[config.mk]
export PLATFORM = asap7
export DESIGN_NAME = axi_wr_slave_flat
export DESIGN_NICKNAME = d
export VERILOG_FILES = /design/src/rtl/axi_pkg.sv /design/src/rtl/axi_wr_slave_if.sv /design/src/rtl/axi_addr_gen.sv /design/src/rtl/axi_wr_slave.sv /design/src/flat_wrapper.sv
export SDC_FILE = /design/constraint.sdc
export NUM_CORES = 1
export LEC_CHECK = 0
export BUFFER_PORTS_ARGS = -buffer_cell BUFx2_ASAP7_75t_R
export CORE_MARGIN = 2
export CORE_UTILIZATION = 35
export CORNER = WC
export DETAILED_ROUTE_END_ITERATION = 7
export PLACE_DENSITY = 0.66
export SLEW_MARGIN = 25
export SYNTH_ARGS = -nofsm -noshare
export SYNTH_HDL_FRONTEND = slang
export SYNTH_SLANG_ARGS = --single-unit
[constraint.sdc]
# times in ps, capacitances in fF
create_clock -name clk -period 1260 [get_ports clk]
set_clock_uncertainty 10 [all_clocks]
set_input_delay 63 -clock clk [delete_from_list [all_inputs] [get_ports clk]]
set_output_delay 63 -clock clk [all_outputs]
set_load 2 [all_outputs]
[src/rtl/axi_pkg.sv]
// ----------------------------------------------------------------------------
// axi_pkg
// Shared definitions for the AXI write slave: burst type encoding, write
// response codes and the slave FSM state type.
// ----------------------------------------------------------------------------
package axi_pkg;

    // Burst type as carried on awburst.
    typedef enum logic [1:0] {
        FIXED = 2'b00,
        INCR  = 2'b01,
        WRAP  = 2'b10,
        RSVD  = 2'b11
    } burst_t;

    // Write response codes carried on bresp.
    localparam logic [1:0] OKAY   = 2'b00;
    localparam logic [1:0] SLVERR = 2'b10;

    // Slave FSM: accept address, take data beats, hold the response.
    typedef enum logic [1:0] {
        IDLE = 2'b00,
        DATA = 2'b01,
        RESP = 2'b10
    } state_t;

endpackage

[src/rtl/axi_wr_slave_if.sv]
// ----------------------------------------------------------------------------
// axi_wr_slave_if
// AXI write channels (AW, W, B) between a master and the write slave.
//   AW : awvalid/awready, awid, awlen, awsize, awaddr, awburst
//   W  : wvalid/wready, wid, wdata, wstrb, wlast
//   B  : bvalid/bready, bid, bresp
// Modports: master drives AW/W and bready; slave drives the readies and B.
// ----------------------------------------------------------------------------
interface axi_wr_slave_if;

    logic        awvalid;
    logic        awready;
    logic [3:0]  awid;
    logic [3:0]  awlen;
    logic [2:0]  awsize;
    logic [31:0] awaddr;
    logic [1:0]  awburst;

    logic        wvalid;
    logic        wready;
    logic [3:0]  wid;
    logic [31:0] wdata;
    logic [3:0]  wstrb;
    logic        wlast;

    logic        bvalid;
    logic        bready;
    logic [3:0]  bid;
    logic [1:0]  bresp;

    modport slave (
        input  awvalid, awid, awlen, awsize, awaddr, awburst,
        input  wvalid, wid, wdata, wstrb, wlast,
        input  bready,
        output awready, wready, bvalid, bid, bresp
    );

    modport master (
        output awvalid, awid, awlen, awsize, awaddr, awburst,
        output wvalid, wid, wdata, wstrb, wlast,
        output bready,
        input  awready, wready, bvalid, bid, bresp
    );

endinterface

[src/rtl/axi_addr_gen.sv]
// ----------------------------------------------------------------------------
// axi_addr_gen
// Combinational next-beat byte address for an AXI burst.
//   addr      in  32  current beat byte address
//   size      in   3  log2(bytes per beat)
//   len       in   4  beats minus one
//   burst     in      FIXED / INCR / WRAP (RSVD steps like INCR)
//   next_addr out 32  byte address of the following beat
// ----------------------------------------------------------------------------
module axi_addr_gen
    import axi_pkg::*;
(
    input  logic [31:0] addr,
    input  logic [2:0]  size,
    input  logic [3:0]  len,
    input  burst_t      burst,
    output logic [31:0] next_addr
);

    logic [31:0] step;
    logic [31:0] span;
    logic [31:0] lower;
    logic [31:0] sum;

    always_comb begin
        step  = 32'd1 << size;
        // Legal wrap lengths make span a power of two, so masking aligns down.
        span  = ({28'd0, len} + 32'd1) << size;
        lower = addr & ~(span - 32'd1);
        sum   = addr + step;

        case (burst)
            FIXED:   next_addr = addr;
            // Offset-based compare avoids overflow of lower+span at the top of memory.
            WRAP:    next_addr = ((sum - lower) >= span) ? lower : sum;
            default: next_addr = sum;
        endcase
    end

endmodule

[src/rtl/axi_wr_slave.sv]
// ----------------------------------------------------------------------------
// axi_wr_slave
// AXI write slave that forwards each accepted data beat straight to a simple
// word-addressed memory port in the same cycle.
//   clk        in        sole clock, rising edge
//   rstn       in        asynchronous active-low reset
//   axi        slave     AW / W / B channels (axi_wr_slave_if)
//   mem_we     out   1   memory write strobe
//   mem_addr   out  30   word index (beat byte address >> 2)
//   mem_wdata  out  32   write data
//   mem_wstrb  out   4   byte-lane enables
// Parameter MEM_BYTES: memory size in bytes.
// Build option AXI_WR_ERR_CHECK_EN: when defined, illegal bursts, out-of-range
// beats and wid/wlast mismatches produce SLVERR; when undefined the response is
// always OKAY and illegal settings are folded onto legal ones.
// ----------------------------------------------------------------------------
module axi_wr_slave
    import axi_pkg::*;
#(
    parameter int MEM_BYTES = 1024
) (
    input  logic          clk,
    input  logic          rstn,
    axi_wr_slave_if.slave axi,
    output logic          mem_we,
    output logic [29:0]   mem_addr,
    output logic [31:0]   mem_wdata,
    output logic [3:0]    mem_wstrb
);

    localparam logic [31:0] MEM_LIMIT = 32'(MEM_BYTES);

    state_t      state;
    state_t      state_nxt;
    logic        alive;

    logic [3:0]  id_q;
    logic [3:0]  len_q;
    logic [3:0]  cnt_q;
    logic [2:0]  size_q;
    burst_t      burst_q;
    logic [31:0] addr_q;
    logic [31:0] addr_nxt;
    logic        bad_q;     // header was illegal: drop every beat
    logic        err_q;     // any error seen so far in this burst

    logic        aw_hs;
    logic        w_hs;
    logic        b_hs;
    logic        last_beat;

    logic [2:0]  size_in;
    burst_t      burst_in;
    logic        hdr_err;
    logic        beat_ok;
    logic        beat_err;
    logic [31:0] mem_byte;

    assign aw_hs     = axi.awvalid && axi.awready;
    assign w_hs      = axi.wvalid && axi.wready;
    assign b_hs      = axi.bvalid && axi.bready;
    // Only the beat counter ends a burst; wlast is at most checked.
    assign last_beat = (cnt_q == len_q);

`ifdef AXI_WR_ERR_CHECK_EN
    always_comb begin
        size_in  = axi.awsize;
        burst_in = burst_t'(axi.awburst);
        hdr_err  = (axi.awburst == RSVD) || (axi.awsize > 3'd2) ||
                   ((axi.awburst == WRAP) &&
                    !(axi.awlen inside {4'd1, 4'd3, 4'd7, 4'd15}));
        mem_byte = addr_q;
        beat_ok  = !bad_q && (addr_q < MEM_LIMIT);
        // Protocol mismatches flag the response but the beat is still written.
        beat_err = !beat_ok || (axi.wid != id_q) || (axi.wlast != last_beat);
    end

    logic unused_bits;
    assign unused_bits = ^mem_byte[1:0];
`else
    always_comb begin
        size_in  = (axi.awsize > 3'd2) ? 3'd2 : axi.awsize;
        burst_in = (axi.awburst == RSVD) ? INCR : burst_t'(axi.awburst);
        hdr_err  = 1'b0;
        mem_byte = addr_q % MEM_LIMIT;
        beat_ok  = 1'b1;
        beat_err = 1'b0;
    end

    logic unused_inputs;
    assign unused_inputs = ^{axi.wid, axi.wlast, mem_byte[1:0], bad_q};
`endif

    axi_addr_gen u_addr_gen (
        .addr      (addr_q),
        .size      (size_q),
        .len       (len_q),
        .burst     (burst_q),
        .next_addr (addr_nxt)
    );

    // ---------------------------------------------------------------- FSM --
    // NOTE: sequential state uses non-blocking assignments so every flop
    // samples the pre-edge values of all other flops.
    always_ff @(posedge clk or negedge rstn) begin
        if (!rstn) begin
            state <= IDLE;
        end else begin
            state <= state_nxt;
        end
    end

    // NOTE: state is IDLE during reset, yet awready must stay low until the
    // first edge after release; this flag provides that one-edge delay.
    always_ff @(posedge clk or negedge rstn) begin
        if (!rstn) begin
            alive <= 1'b0;
        end else begin
            alive <= 1'b1;
        end
    end

    // NOTE: the default assignment first keeps this block free of latches.
    always_comb begin
        state_nxt = state;
        case (state)
            IDLE:    if (aw_hs) state_nxt = DATA;
            DATA:    if (w_hs && last_beat) state_nxt = RESP;
            RESP:    if (b_hs) state_nxt = IDLE;
            default: state_nxt = IDLE;
        endcase
    end

    always_comb begin
        axi.awready = (state == IDLE) && alive;
        axi.wready  = (state == DATA);
        axi.bvalid  = (state == RESP);
        axi.bid     = (state == RESP) ? id_q : 4'd0;
        axi.bresp   = ((state == RESP) && err_q) ? SLVERR : OKAY;
    end

    // ---------------------------------------------------- burst context --
    always_ff @(posedge clk or negedge rstn) begin
        if (!rstn) begin
            id_q    <= '0;
            len_q   <= '0;
            cnt_q   <= '0;
            size_q  <= '0;
            burst_q <= FIXED;
            addr_q  <= '0;
            bad_q   <= 1'b0;
            err_q   <= 1'b0;
        end else if (aw_hs) begin
            id_q    <= axi.awid;
            len_q   <= axi.awlen;
            cnt_q   <= '0;
            size_q  <= size_in;
            burst_q <= burst_in;
            addr_q  <= axi.awaddr;
            bad_q   <= hdr_err;
            err_q   <= hdr_err;
        end else if (w_hs) begin
            addr_q  <= addr_nxt;
            cnt_q   <= cnt_q + 4'd1;
            err_q   <= err_q | beat_err;
        end
    end

    // ------------------------------------------------------- memory port --
    // Zero-latency pass-through; the data outputs are zeroed whenever no
    // write is issued so the port is quiet in reset and between beats.
    always_comb begin
        mem_we    = w_hs && beat_ok;
        mem_addr  = mem_we ? mem_byte[31:2] : 30'd0;
        mem_wdata = mem_we ? axi.wdata : 32'd0;
        mem_wstrb = mem_we ? axi.wstrb : 4'd0;
    end

endmodule

[src/flat_wrapper.sv]
// flat-port wrapper written by rule: the top's interface ports become plain ports
module axi_wr_slave_flat import axi_pkg::*;
#(
    parameter int MEM_BYTES = 1024
)
  (clk, rstn, mem_we, mem_addr, mem_wdata, mem_wstrb, axi_awvalid, axi_awid, axi_awlen, axi_awsize, axi_awaddr, axi_awburst, axi_wvalid, axi_wid, axi_wdata, axi_wstrb, axi_wlast, axi_bready, axi_awready, axi_wready, axi_bvalid, axi_bid, axi_bresp);
  axi_wr_slave_if axi_i ();
  input  logic clk;
  input  logic rstn;
  output logic mem_we;
  output logic [29:0] mem_addr;
  output logic [31:0] mem_wdata;
  output logic [3:0] mem_wstrb;
  input wire logic [$bits(axi_i.awvalid)-1:0] axi_awvalid;
  input wire logic [$bits(axi_i.awid)-1:0] axi_awid;
  input wire logic [$bits(axi_i.awlen)-1:0] axi_awlen;
  input wire logic [$bits(axi_i.awsize)-1:0] axi_awsize;
  input wire logic [$bits(axi_i.awaddr)-1:0] axi_awaddr;
  input wire logic [$bits(axi_i.awburst)-1:0] axi_awburst;
  input wire logic [$bits(axi_i.wvalid)-1:0] axi_wvalid;
  input wire logic [$bits(axi_i.wid)-1:0] axi_wid;
  input wire logic [$bits(axi_i.wdata)-1:0] axi_wdata;
  input wire logic [$bits(axi_i.wstrb)-1:0] axi_wstrb;
  input wire logic [$bits(axi_i.wlast)-1:0] axi_wlast;
  input wire logic [$bits(axi_i.bready)-1:0] axi_bready;
  output wire logic [$bits(axi_i.awready)-1:0] axi_awready;
  output wire logic [$bits(axi_i.wready)-1:0] axi_wready;
  output wire logic [$bits(axi_i.bvalid)-1:0] axi_bvalid;
  output wire logic [$bits(axi_i.bid)-1:0] axi_bid;
  output wire logic [$bits(axi_i.bresp)-1:0] axi_bresp;
  assign axi_i.awvalid = axi_awvalid;
  assign axi_i.awid = axi_awid;
  assign axi_i.awlen = axi_awlen;
  assign axi_i.awsize = axi_awsize;
  assign axi_i.awaddr = axi_awaddr;
  assign axi_i.awburst = axi_awburst;
  assign axi_i.wvalid = axi_wvalid;
  assign axi_i.wid = axi_wid;
  assign axi_i.wdata = axi_wdata;
  assign axi_i.wstrb = axi_wstrb;
  assign axi_i.wlast = axi_wlast;
  assign axi_i.bready = axi_bready;
  assign axi_awready = axi_i.awready;
  assign axi_wready = axi_i.wready;
  assign axi_bvalid = axi_i.bvalid;
  assign axi_bid = axi_i.bid;
  assign axi_bresp = axi_i.bresp;
  axi_wr_slave #(.MEM_BYTES(MEM_BYTES)) u_core (.clk(clk), .rstn(rstn), .axi(axi_i), .mem_we(mem_we), .mem_addr(mem_addr), .mem_wdata(mem_wdata), .mem_wstrb(mem_wstrb));
endmodule
==> qor.yml, run 1 <==
worst_hold_path:
  hold_end: "u_core.burst_q[1]"
  hold_depth: 3
  hold_start: "axi_awburst[0]"
  hp-class: "in -> reg"
worst_setup_path:
  reg2reg_slack_ps: 143
  crit_arrival_ps: 1183
  r2r_start: "u_core.size_q[1]"
  cp_max_fo: 7
  r2r-end: "u_core.addr_q[9]"
  path_cells: "NAND2x1, NOR2x1, INVx1, FAx1, FAx1, XNOR2x2, AND2x2, OR2x2, FAx1, OA211x2, OA211x2, OR4x1, OR2x2, OA31x2, OAI21x1, NAND2x1, OA211x2, OA22x2"
  path_class: "reg -> reg"
  critPathLaunchType: "flop"
  crit_slowest_cell: "DFFASRHQNx1"
  crit_path_max_incr_delay_ps: 134
  reg2reg_depth: 18
  endpoint_kind: "flop"
  required_ps: 1326
finish:
  drive_gt1_share_pct: 49.0
  area_delta_synth_final_pct: 21.1
  fillers: 773
  antenna_cells: 0
  nNetsFinal: 672
drt:
  drt-total-wl_um: 1470
  wl_per_cell_um: 2.20
  wl_m2_um: 504
  wl_m3_um: 648
  drc: 0
  vias_per_cell: 6.70
  drt_iter0_markers: 138
  num_vias: 4458
  ant_nets: 0
  dr_wl_m4_um: 167
  first_pass_iters: 4
yosys:
  yosys-top-cells-area: "DFFASRHQNx1 21%, AND2x2 10%, AO21x1 6.1%"
  ys_seq_elements: 29
  netlist_instances: 440
  synth_flop_cell: "DFFASRHQNx1"
  yosysWarnings: 1
  yosys.area.top_type: "DFFASRHQNx1"
  synthArstFlopShare_pct: 100
  yosysMostFrequentCell: "AND2x2"
  avgSynthCellArea_um2: 0.117
  ys_seq_area_share_pct: 21.4
  synth_commonest_cells: "60 x AND2x2, 38 x BUFx2, 36 x AO21x1"
  synth_top_area_share_pct: 21.4
  syn_area_um2: 51.3
  synth_cell_types: 46
floorplanning:
  die_h_um: 16.1
  fp.dieArea_um2: 259
  rows: 44
  num_io_pins: 167
  fp.dieW_um: 16.1
  initial_utilization_pct: 35.8
  coreArea_um2: 143
run_status:
  status: "completed"
sta:
  setup_tns_ps: 0
  layout_setup_ws_ps: 143
  slew_violations: 0
  min_period_over_period_pct: 88.7
  max_freq_mhz: 895
  fin_crit_ps: 1117
  finalHoldViolations: 0
  setup_viol: 0
  slew-limit-headroom_pct: 34.7
  rsz0062_at_grt: "no"
  tightest_slew_ps: 209
placement:
  port_buffers: 115
  place_ws_ps: 152
  routabilityCongestion: 0.574
  hpwl_um: 1190
grt:
  grt.total_usage_pct: 6.66
  grt_first_pass_wirelength_um: 2250
  grt_pass1_vias: 4197
  grt_max_degree: 46
  gr-total-overflow: 0
clocking:
  h-tree-depth: 2
  cts_resized: 0
  cts_made_buffers: 5
  worstSkewPairLatency_ps: 82
  clock_tree.root_cell: "BUFx4"
  path_clk_slew_ps: 32
  clock_sinks: 29
  tritoncts: "done"
  cts.path.max_buffers: 2
power_and_ir_drop:
  power_mw: 0.274
  vdd_drop_max_uv: 1090
  p_per_area_mw_per_mm2: 4420
  p_leak_nw: 732
flow_run:
  maxCapViolCount: 0
cells in the final DEF, fill, tap and decap left out, types with 10 or more instances in the layout:
cell type and n:
AND3x1 22, OA21x2 22, TIEHIx1 30, OAI21x1 11, BUFx2 126, DFFASRHQNx1 29, AND2x2 60, OR4x1 10
TIELOx1 24, INVx1 31, OR3x1 24, NOR2x1 23, OA211x2 11, AO21x1 36, XNOR2x2 10, NAND2x1 18
OR2x2 15
worst max-delay path by stage:
stage                        to              from
3_5_place_dp   u_core.addr_q[9]  u_core.size_q[1]
4_1_cts        u_core.addr_q[9]  u_core.size_q[1]
2_1_floorplan  u_core.addr_q[8]  u_core.size_q[1]
3_3_place_gp   u_core.addr_q[9]  u_core.size_q[1]
5_1_grt        u_core.addr_q[9]  u_core.size_q[1]
6_report       u_core.addr_q[9]  u_core.size_q[1]
cells by family (layout without fill, tap and decap cells):
kind of cell | after synthesis | count (layout) | synth area share [%]
buffers and inverters | 84 | 169 | 11.0
flip-flops | 29 | 29 | 21.4
adder cells (fa/ha/maj) | 5 | 5 | 1.99
other | 2 | 54 | 0.171
AO/OA/AOI/OAI | 118 | 118 | 27.3
AND/OR/NAND/NOR | 184 | 184 | 32.5
XOR/XNOR | 18 | 18 | 5.69
final cells by class:
class	count	area, um^2	area share [%]
multi-input combinational	325	34.6	55.7
sequential	29	11.0	17.7
timing repair buffer	126	9.19	14.8
tap	88	2.57	4.13
tie	54	2.36	3.80
inverter	35	1.59	2.56
clock buffer	6	0.685	1.10
clock inverter	2	0.160	0.258
worst max-delay path, delay by kind of cell (launching register included):
kind / cells / cell delay, ps
and+or+nand+nor: 7 / 319
adders and majority gates: 3 / 236
AOI/OAI and AO/OA: 6 / 309
xor gates and xnor gates: 1 / 75
buffers and inverters: 1 / 26
DFF: 1 / 134
metrics by stage:
stage | hold slack (ps) | instances | util [%] | area, um^2
2_1_floorplan | 24.8 | 492 | - | 53.6
3_3_place_gp | 68.8 | 651 | 42.5 | 60.8
3_5_place_dp | 70.8 | 651 | 42.5 | 60.8
4_1_cts | 0.518 | 664 | 43.4 | 62.0
5_1_grt | 0.0955 | 665 | 43.4 | 62.1
6_report | 1.46 | 665 | 43.4 | 62.1
where the power goes:
part | leakage (nW) | total, mW | switching (mW) | internal [mW]
combinational | 651 | 0.207 | 0.102 | 0.104
sequential | 66.6 | 0.0507 | 0.0165 | 0.0341
clock | 14.0 | 0.0169 | 0.00865 | 0.00825
total | 732 | 0.274 | 0.127 | 0.147
routing by layer:
layer  share of wire (%)  GRT usage [%]
M2                    34           14.3
M3                    44           12.6
M4                    11           2.38
M5                   9.8           3.32
M6                     0              0
M7                     0              0
state kept, by name, summed over array words and instances (netlist names):
name	flops
u_core.len_q	4
u_core.cnt_q	4
u_core.id_q	4
u_core.state	2
u_core.size_q	2
u_core.alive	1
u_core.burst_q	2
u_core.addr_q	10
what timing repair did:
| item | CTS | global route |
|---|---|---|
| hold buffers | 5 | 1 |
| endpoints found under the hold margin | 5 | 1 |
| setup buffers | 0 | 0 |
Power figures use the tool's default switching activity.
==> run 2: changes to the inputs <==
- MAX_ROUTING_LAYER: unset -> M5
==> qor.yml, run 2 (synthesis gave the netlist of run 1 again) <==
run_status:
  status: "completed"
finish:
  area_delta_synth_final_pct: 21.1
  drive_gt1_share_pct: 49.0
  fillers: 770
  final_cell_mix: "126 x BUFx2, 60 x AND2x2, 36 x AO21x1"
  antenna_cells: 0
  stdcell_area_um2: 62.1
  final_util_pct: 43.4
  stdcell_count: 665
  top_register: "u_core.addr_q"
  largest_reg_flops: 10
  final_common_cell: "BUFx2"
  nNetsFinal: 672
floorplanning:
  num_io_pins: 167
  fp.dieArea_um2: 259
  die_h_um: 16.1
  rows: 44
  coreArea_um2: 143
  fp.dieW_um: 16.1
  initial_utilization_pct: 35.8
drt:
  drt-total-wl_um: 1450
  dr_wl_m4_um: 152
  wl_m3_um: 640
  num_vias: 4479
  drt_iter0_markers: 89
  vias_per_cell: 6.74
  wl_m2_um: 511
  ant_nets: 0
  wl_per_cell_um: 2.18
  first_pass_iters: 3
  drc: 0
sta:
  max_freq_mhz: 900
  min_period_over_period_pct: 88.2
  slew-limit-headroom_pct: 32.7
  finalHoldViolations: 0
  slew_violations: 0
  layout_setup_ws_ps: 149
  setup_viol: 0
  setup_tns_ps: 0
  rsz0062_at_grt: "no"
  fin_crit_ps: 1111
  tightest_slew_ps: 215
  holdWs_ps: 3.36
clocking:
  cts_made_buffers: 5
  worstSkewPairLatency_ps: 79
  clock_sinks: 29
  clock_tree.root_cell: "BUFx4"
  h-tree-depth: 2
  tritoncts: "done"
  cts_setup_buffers: 0
  path_clk_slew_ps: 31
  cts.path.max_buffers: 2
grt:
  grt_max_degree: 46
  grt.total_usage_pct: 8.57
  gr-total-overflow: 0
  grt_first_pass_wirelength_um: 2240
  grt_pass1_vias: 4285
placement:
  place_inst: 651
  routabilityCongestion: 0.646
  dpl-instance-area_um2: 60.8
  place_ws_ps: 155
  port_buffers: 115
  hpwl_um: 1200
worst_setup_path:
  path_cells: "NAND2x1, NOR2x1, INVx1, FAx1, FAx1, INVx1, FAx1, INVx1, FAx1, OA211x2, OA211x2, OR4x1, OR2x2, OA31x2, OAI21x1, NAND2x1, OA211x2, OA22x2"
  crit_arrival_ps: 1175
  crit_slowest_cell: "FAx1"
  cpMostUsedCell: "FAx1"
  required_ps: 1324
  cp_max_fo: 7
  critical_path.top_delay_family: "adder cells"
  endpoint_kind: "flop"
  critPathLaunchType: "flop"
  crit_path_max_incr_delay_ps: 155
  path_buf_inv: 3
  path_class: "reg -> reg"
worst_hold_path:
  hp-class: "in -> reg"
flow_run:
  maxCapViolCount: 0
power_and_ir_drop:
  vdd_drop_max_uv: 949
  p_per_area_mw_per_mm2: 4420
  p_leak_nw: 732
  power_mw: 0.275
run 2: cell counts in the layout (fill, tap and decap cells not counted):
Identical to the previous run, type by type.
run 2: what timing repair did:
action,in CTS,in global routing
hold endpoints to repair,4,2
hold buffers,4,2
endpoints found under the setup margin,0,0
resized for setup,0,0
run 2: final timing paths:
check | start | to | slack, ps | depth (start not counted)
max in group asynchronous | rstn | u_core.addr_q[2] | 1191 | 1
max | u_core.size_q[1] | u_core.addr_q[9] | 149 | 18
min in group asynchronous | rstn | u_core.id_q[0] | 7 | 1
max reg2reg | u_core.size_q[1] | u_core.addr_q[9] | 149 | 18
min | axi_awburst[0] | u_core.burst_q[1] | 3 | 3
min reg2reg | u_core.burst_q[1] | u_core.burst_q[1] | 94 | 1
run 2: power breakdown:
| part | internal, mW | switching, mW | total, mW |
|---|---|---|---|
| logic | 0.105 | 0.102 | 0.207 |
| clock network | 0.00824 | 0.00810 | 0.0164 |
| registers | 0.0341 | 0.0166 | 0.0508 |
| total | 0.147 | 0.127 | 0.275 |
run 2: layout make-up:
| cell class | instances | area (um^2) | area share (%) |
|---|---|---|---|
| flip-flops and latches | 29 | 11.0 | 17.7 |
| repair buffers | 126 | 9.19 | 14.8 |
| clock buffers | 6 | 0.685 | 1.10 |
| inverters | 35 | 1.59 | 2.56 |
| clock inverters | 2 | 0.160 | 0.258 |
| multi-input cells | 325 | 34.6 | 55.7 |
| well taps | 88 | 2.57 | 4.13 |
| tie cells | 54 | 2.36 | 3.80 |
run 2: metal layers:
metal | part of all wire (%) | global-route usage (%)
M7 | 0 | -
M6 | 0 | -
M5 | 10 | 3.41
M4 | 10 | 2.56
M3 | 44 | 12.6
M2 | 35 | 13.8
run 2: tightest hold or removal path: cells and delay by family:
kind,cells,cell delay (ps)
AO/OA/AOI/OAI,1,11
buffers and inverters,1,21
AND/OR/NAND/NOR,1,23
==> run 3: changes to the inputs <==
- BUFFER_PORTS_ARGS: -buffer_cell BUFx2_ASAP7_75t_R -> unset
- CTS_CLUSTER_DIAMETER: unset -> 10
- DONT_BUFFER_PORTS: unset -> 1
- PLACE_DENSITY: 0.66 -> 0.55
==> qor.yml, run 3 (synthesis gave the netlist of run 1 again) <==
run_status:
  status: "completed"
placement:
  place_ws_ps: 120
  hpwl_um: 1170
  place_inst: 536
  dpl-instance-area_um2: 52.4
  routabilityCongestion: 0.622
  port_buffers: 0
drt:
  wl_m3_um: 667
  first_pass_iters: 3
  wl_per_cell_um: 2.51
  dr_wl_m4_um: 127
  drt_iter0_markers: 63
  num_vias: 4111
  wl_m2_um: 495
  vias_per_cell: 7.15
  ant_nets: 0
  drc: 0
  drt-total-wl_um: 1440
sta:
  finalHoldViolations: 0
  setup_viol: 0
  setup_tns_ps: 0
  tightest_slew_ps: 209
  min_period_over_period_pct: 91.0
  slew_violations: 0
  layout_setup_ws_ps: 113
  rsz0062_at_grt: "no"
  fin_crit_ps: 1147
  slew-limit-headroom_pct: 34.6
  max_freq_mhz: 872
finish:
  antenna_cells: 0
  final_cell_mix: "60 x AND2x2, 36 x AO21x1, 34 x BUFx2"
  drive_gt1_share_pct: 39.6
  stdcell_count: 575
  final_common_cell: "AND2x2"
  nNetsFinal: 582
  area_delta_synth_final_pct: 8.70
  fillers: 756
  top_register: "u_core.addr_q"
  largest_reg_flops: 10
  stdcell_area_um2: 55.7
  final_util_pct: 39.0
worst_setup_path:
  path_class: "reg -> reg"
  r2r-end: "u_core.addr_q[9]"
  required_ps: 1327
  critPathLaunchType: "flop"
  crit_arrival_ps: 1214
  reg2reg_depth: 18
  r2r_start: "u_core.size_q[0]"
  reg2reg_slack_ps: 113
  endpoint_kind: "flop"
  cp_max_fo: 11
floorplanning:
  fp.dieW_um: 16.1
  coreArea_um2: 143
  num_io_pins: 167
  fp.dieArea_um2: 259
  initial_utilization_pct: 35.8
  rows: 44
  die_h_um: 16.1
power_and_ir_drop:
  p_per_area_mw_per_mm2: 4810
  p_leak_nw: 622
  vdd_drop_max_uv: 1110
clocking:
  h-tree-depth: 2
  cts_made_buffers: 5
  path_clk_slew_ps: 36
  tritoncts: "done"
  worstSkewPairLatency_ps: 81
  clock_sinks: 29
  hold_buffers: 27
  cts_setup_buffers: 0
  clock_tree.root_cell: "BUFx4"
  cts.path.max_buffers: 2
  cts_resized: 0
grt:
  grt_pass1_vias: 3940
  grt_max_degree: 46
  grt.total_usage_pct: 8.53
  gr-total-overflow: 0
  grt_first_pass_wirelength_um: 2200
worst_hold_path:
  hp-class: "in -> async"
flow_run:
  maxCapViolCount: 0
[run 3: per-stage QoR]
stage | total power, mW | hold slack, ps
CTS | 0.267 | 2.06
global placement | 0.246 | 26.5
finish | 0.268 | 3.06
global route | 0.281 | 0.792
floorplan | 0.232 | 24.8
detailed placement | 0.247 | 26.6
[run 3: per-layer routing]
metal / vias to the layer above / track usage, % / share of wire (%)
M7: - / - / 0
M6: 0 / - / 0
M5: 0 / 3.48 / 11
M4: 119 / 2.39 / 8.8
M3: 274 / 13.0 / 46
M2: 2207 / 13.2 / 34
M1: 1511 / - / -
[run 3: worst max path at each step]
stage	cells past startpoint	startpoint	slack, ps	to
6_report	18	u_core.size_q[0]	113	u_core.addr_q[9]
5_1_grt	18	u_core.size_q[0]	61	u_core.addr_q[9]
4_1_cts	18	u_core.size_q[0]	115	u_core.addr_q[9]
3_5_place_dp	18	u_core.size_q[0]	120	u_core.addr_q[9]
3_3_place_gp	18	u_core.size_q[0]	115	u_core.addr_q[9]
2_1_floorplan	20	u_core.size_q[1]	212	u_core.addr_q[8]
[run 3: power by group]
group / switching [mW] / internal, mW / total [mW]
clock network: 0.00938 / 0.00660 / 0.0160
registers: 0.0165 / 0.0341 / 0.0507
logic: 0.101 / 0.100 / 0.202
[run 3: worst max-delay path, cell delays in order, from the launching register on]
cell and delay (ps):
DFFASRHQNx1 149, NAND2x1 73, NOR2x1 28, INVx1 26, FAx1 67, FAx1 86, XNOR2x2 75, AND2x2 33
OR2x2 44, FAx1 81, OA211x2 66, OA211x2 49, OR4x1 62, OR2x2 39, OA31x2 45, OAI21x1 46
NAND2x1 56, OA211x2 65, OA22x2 39
[run 3: area by class of cell]
type	instances	area, um^2	area share (%)
Tie cell	54	2.36	4.24
Sequential cell	29	11.0	19.7
Clock buffer	5	0.510	0.916
Clock inverter	3	0.262	0.471
Timing Repair Buffer	36	2.89	5.18
Tap cell	88	2.57	4.60
Multi-Input combinational cell	325	34.6	62.0
Inverter	35	1.59	2.85
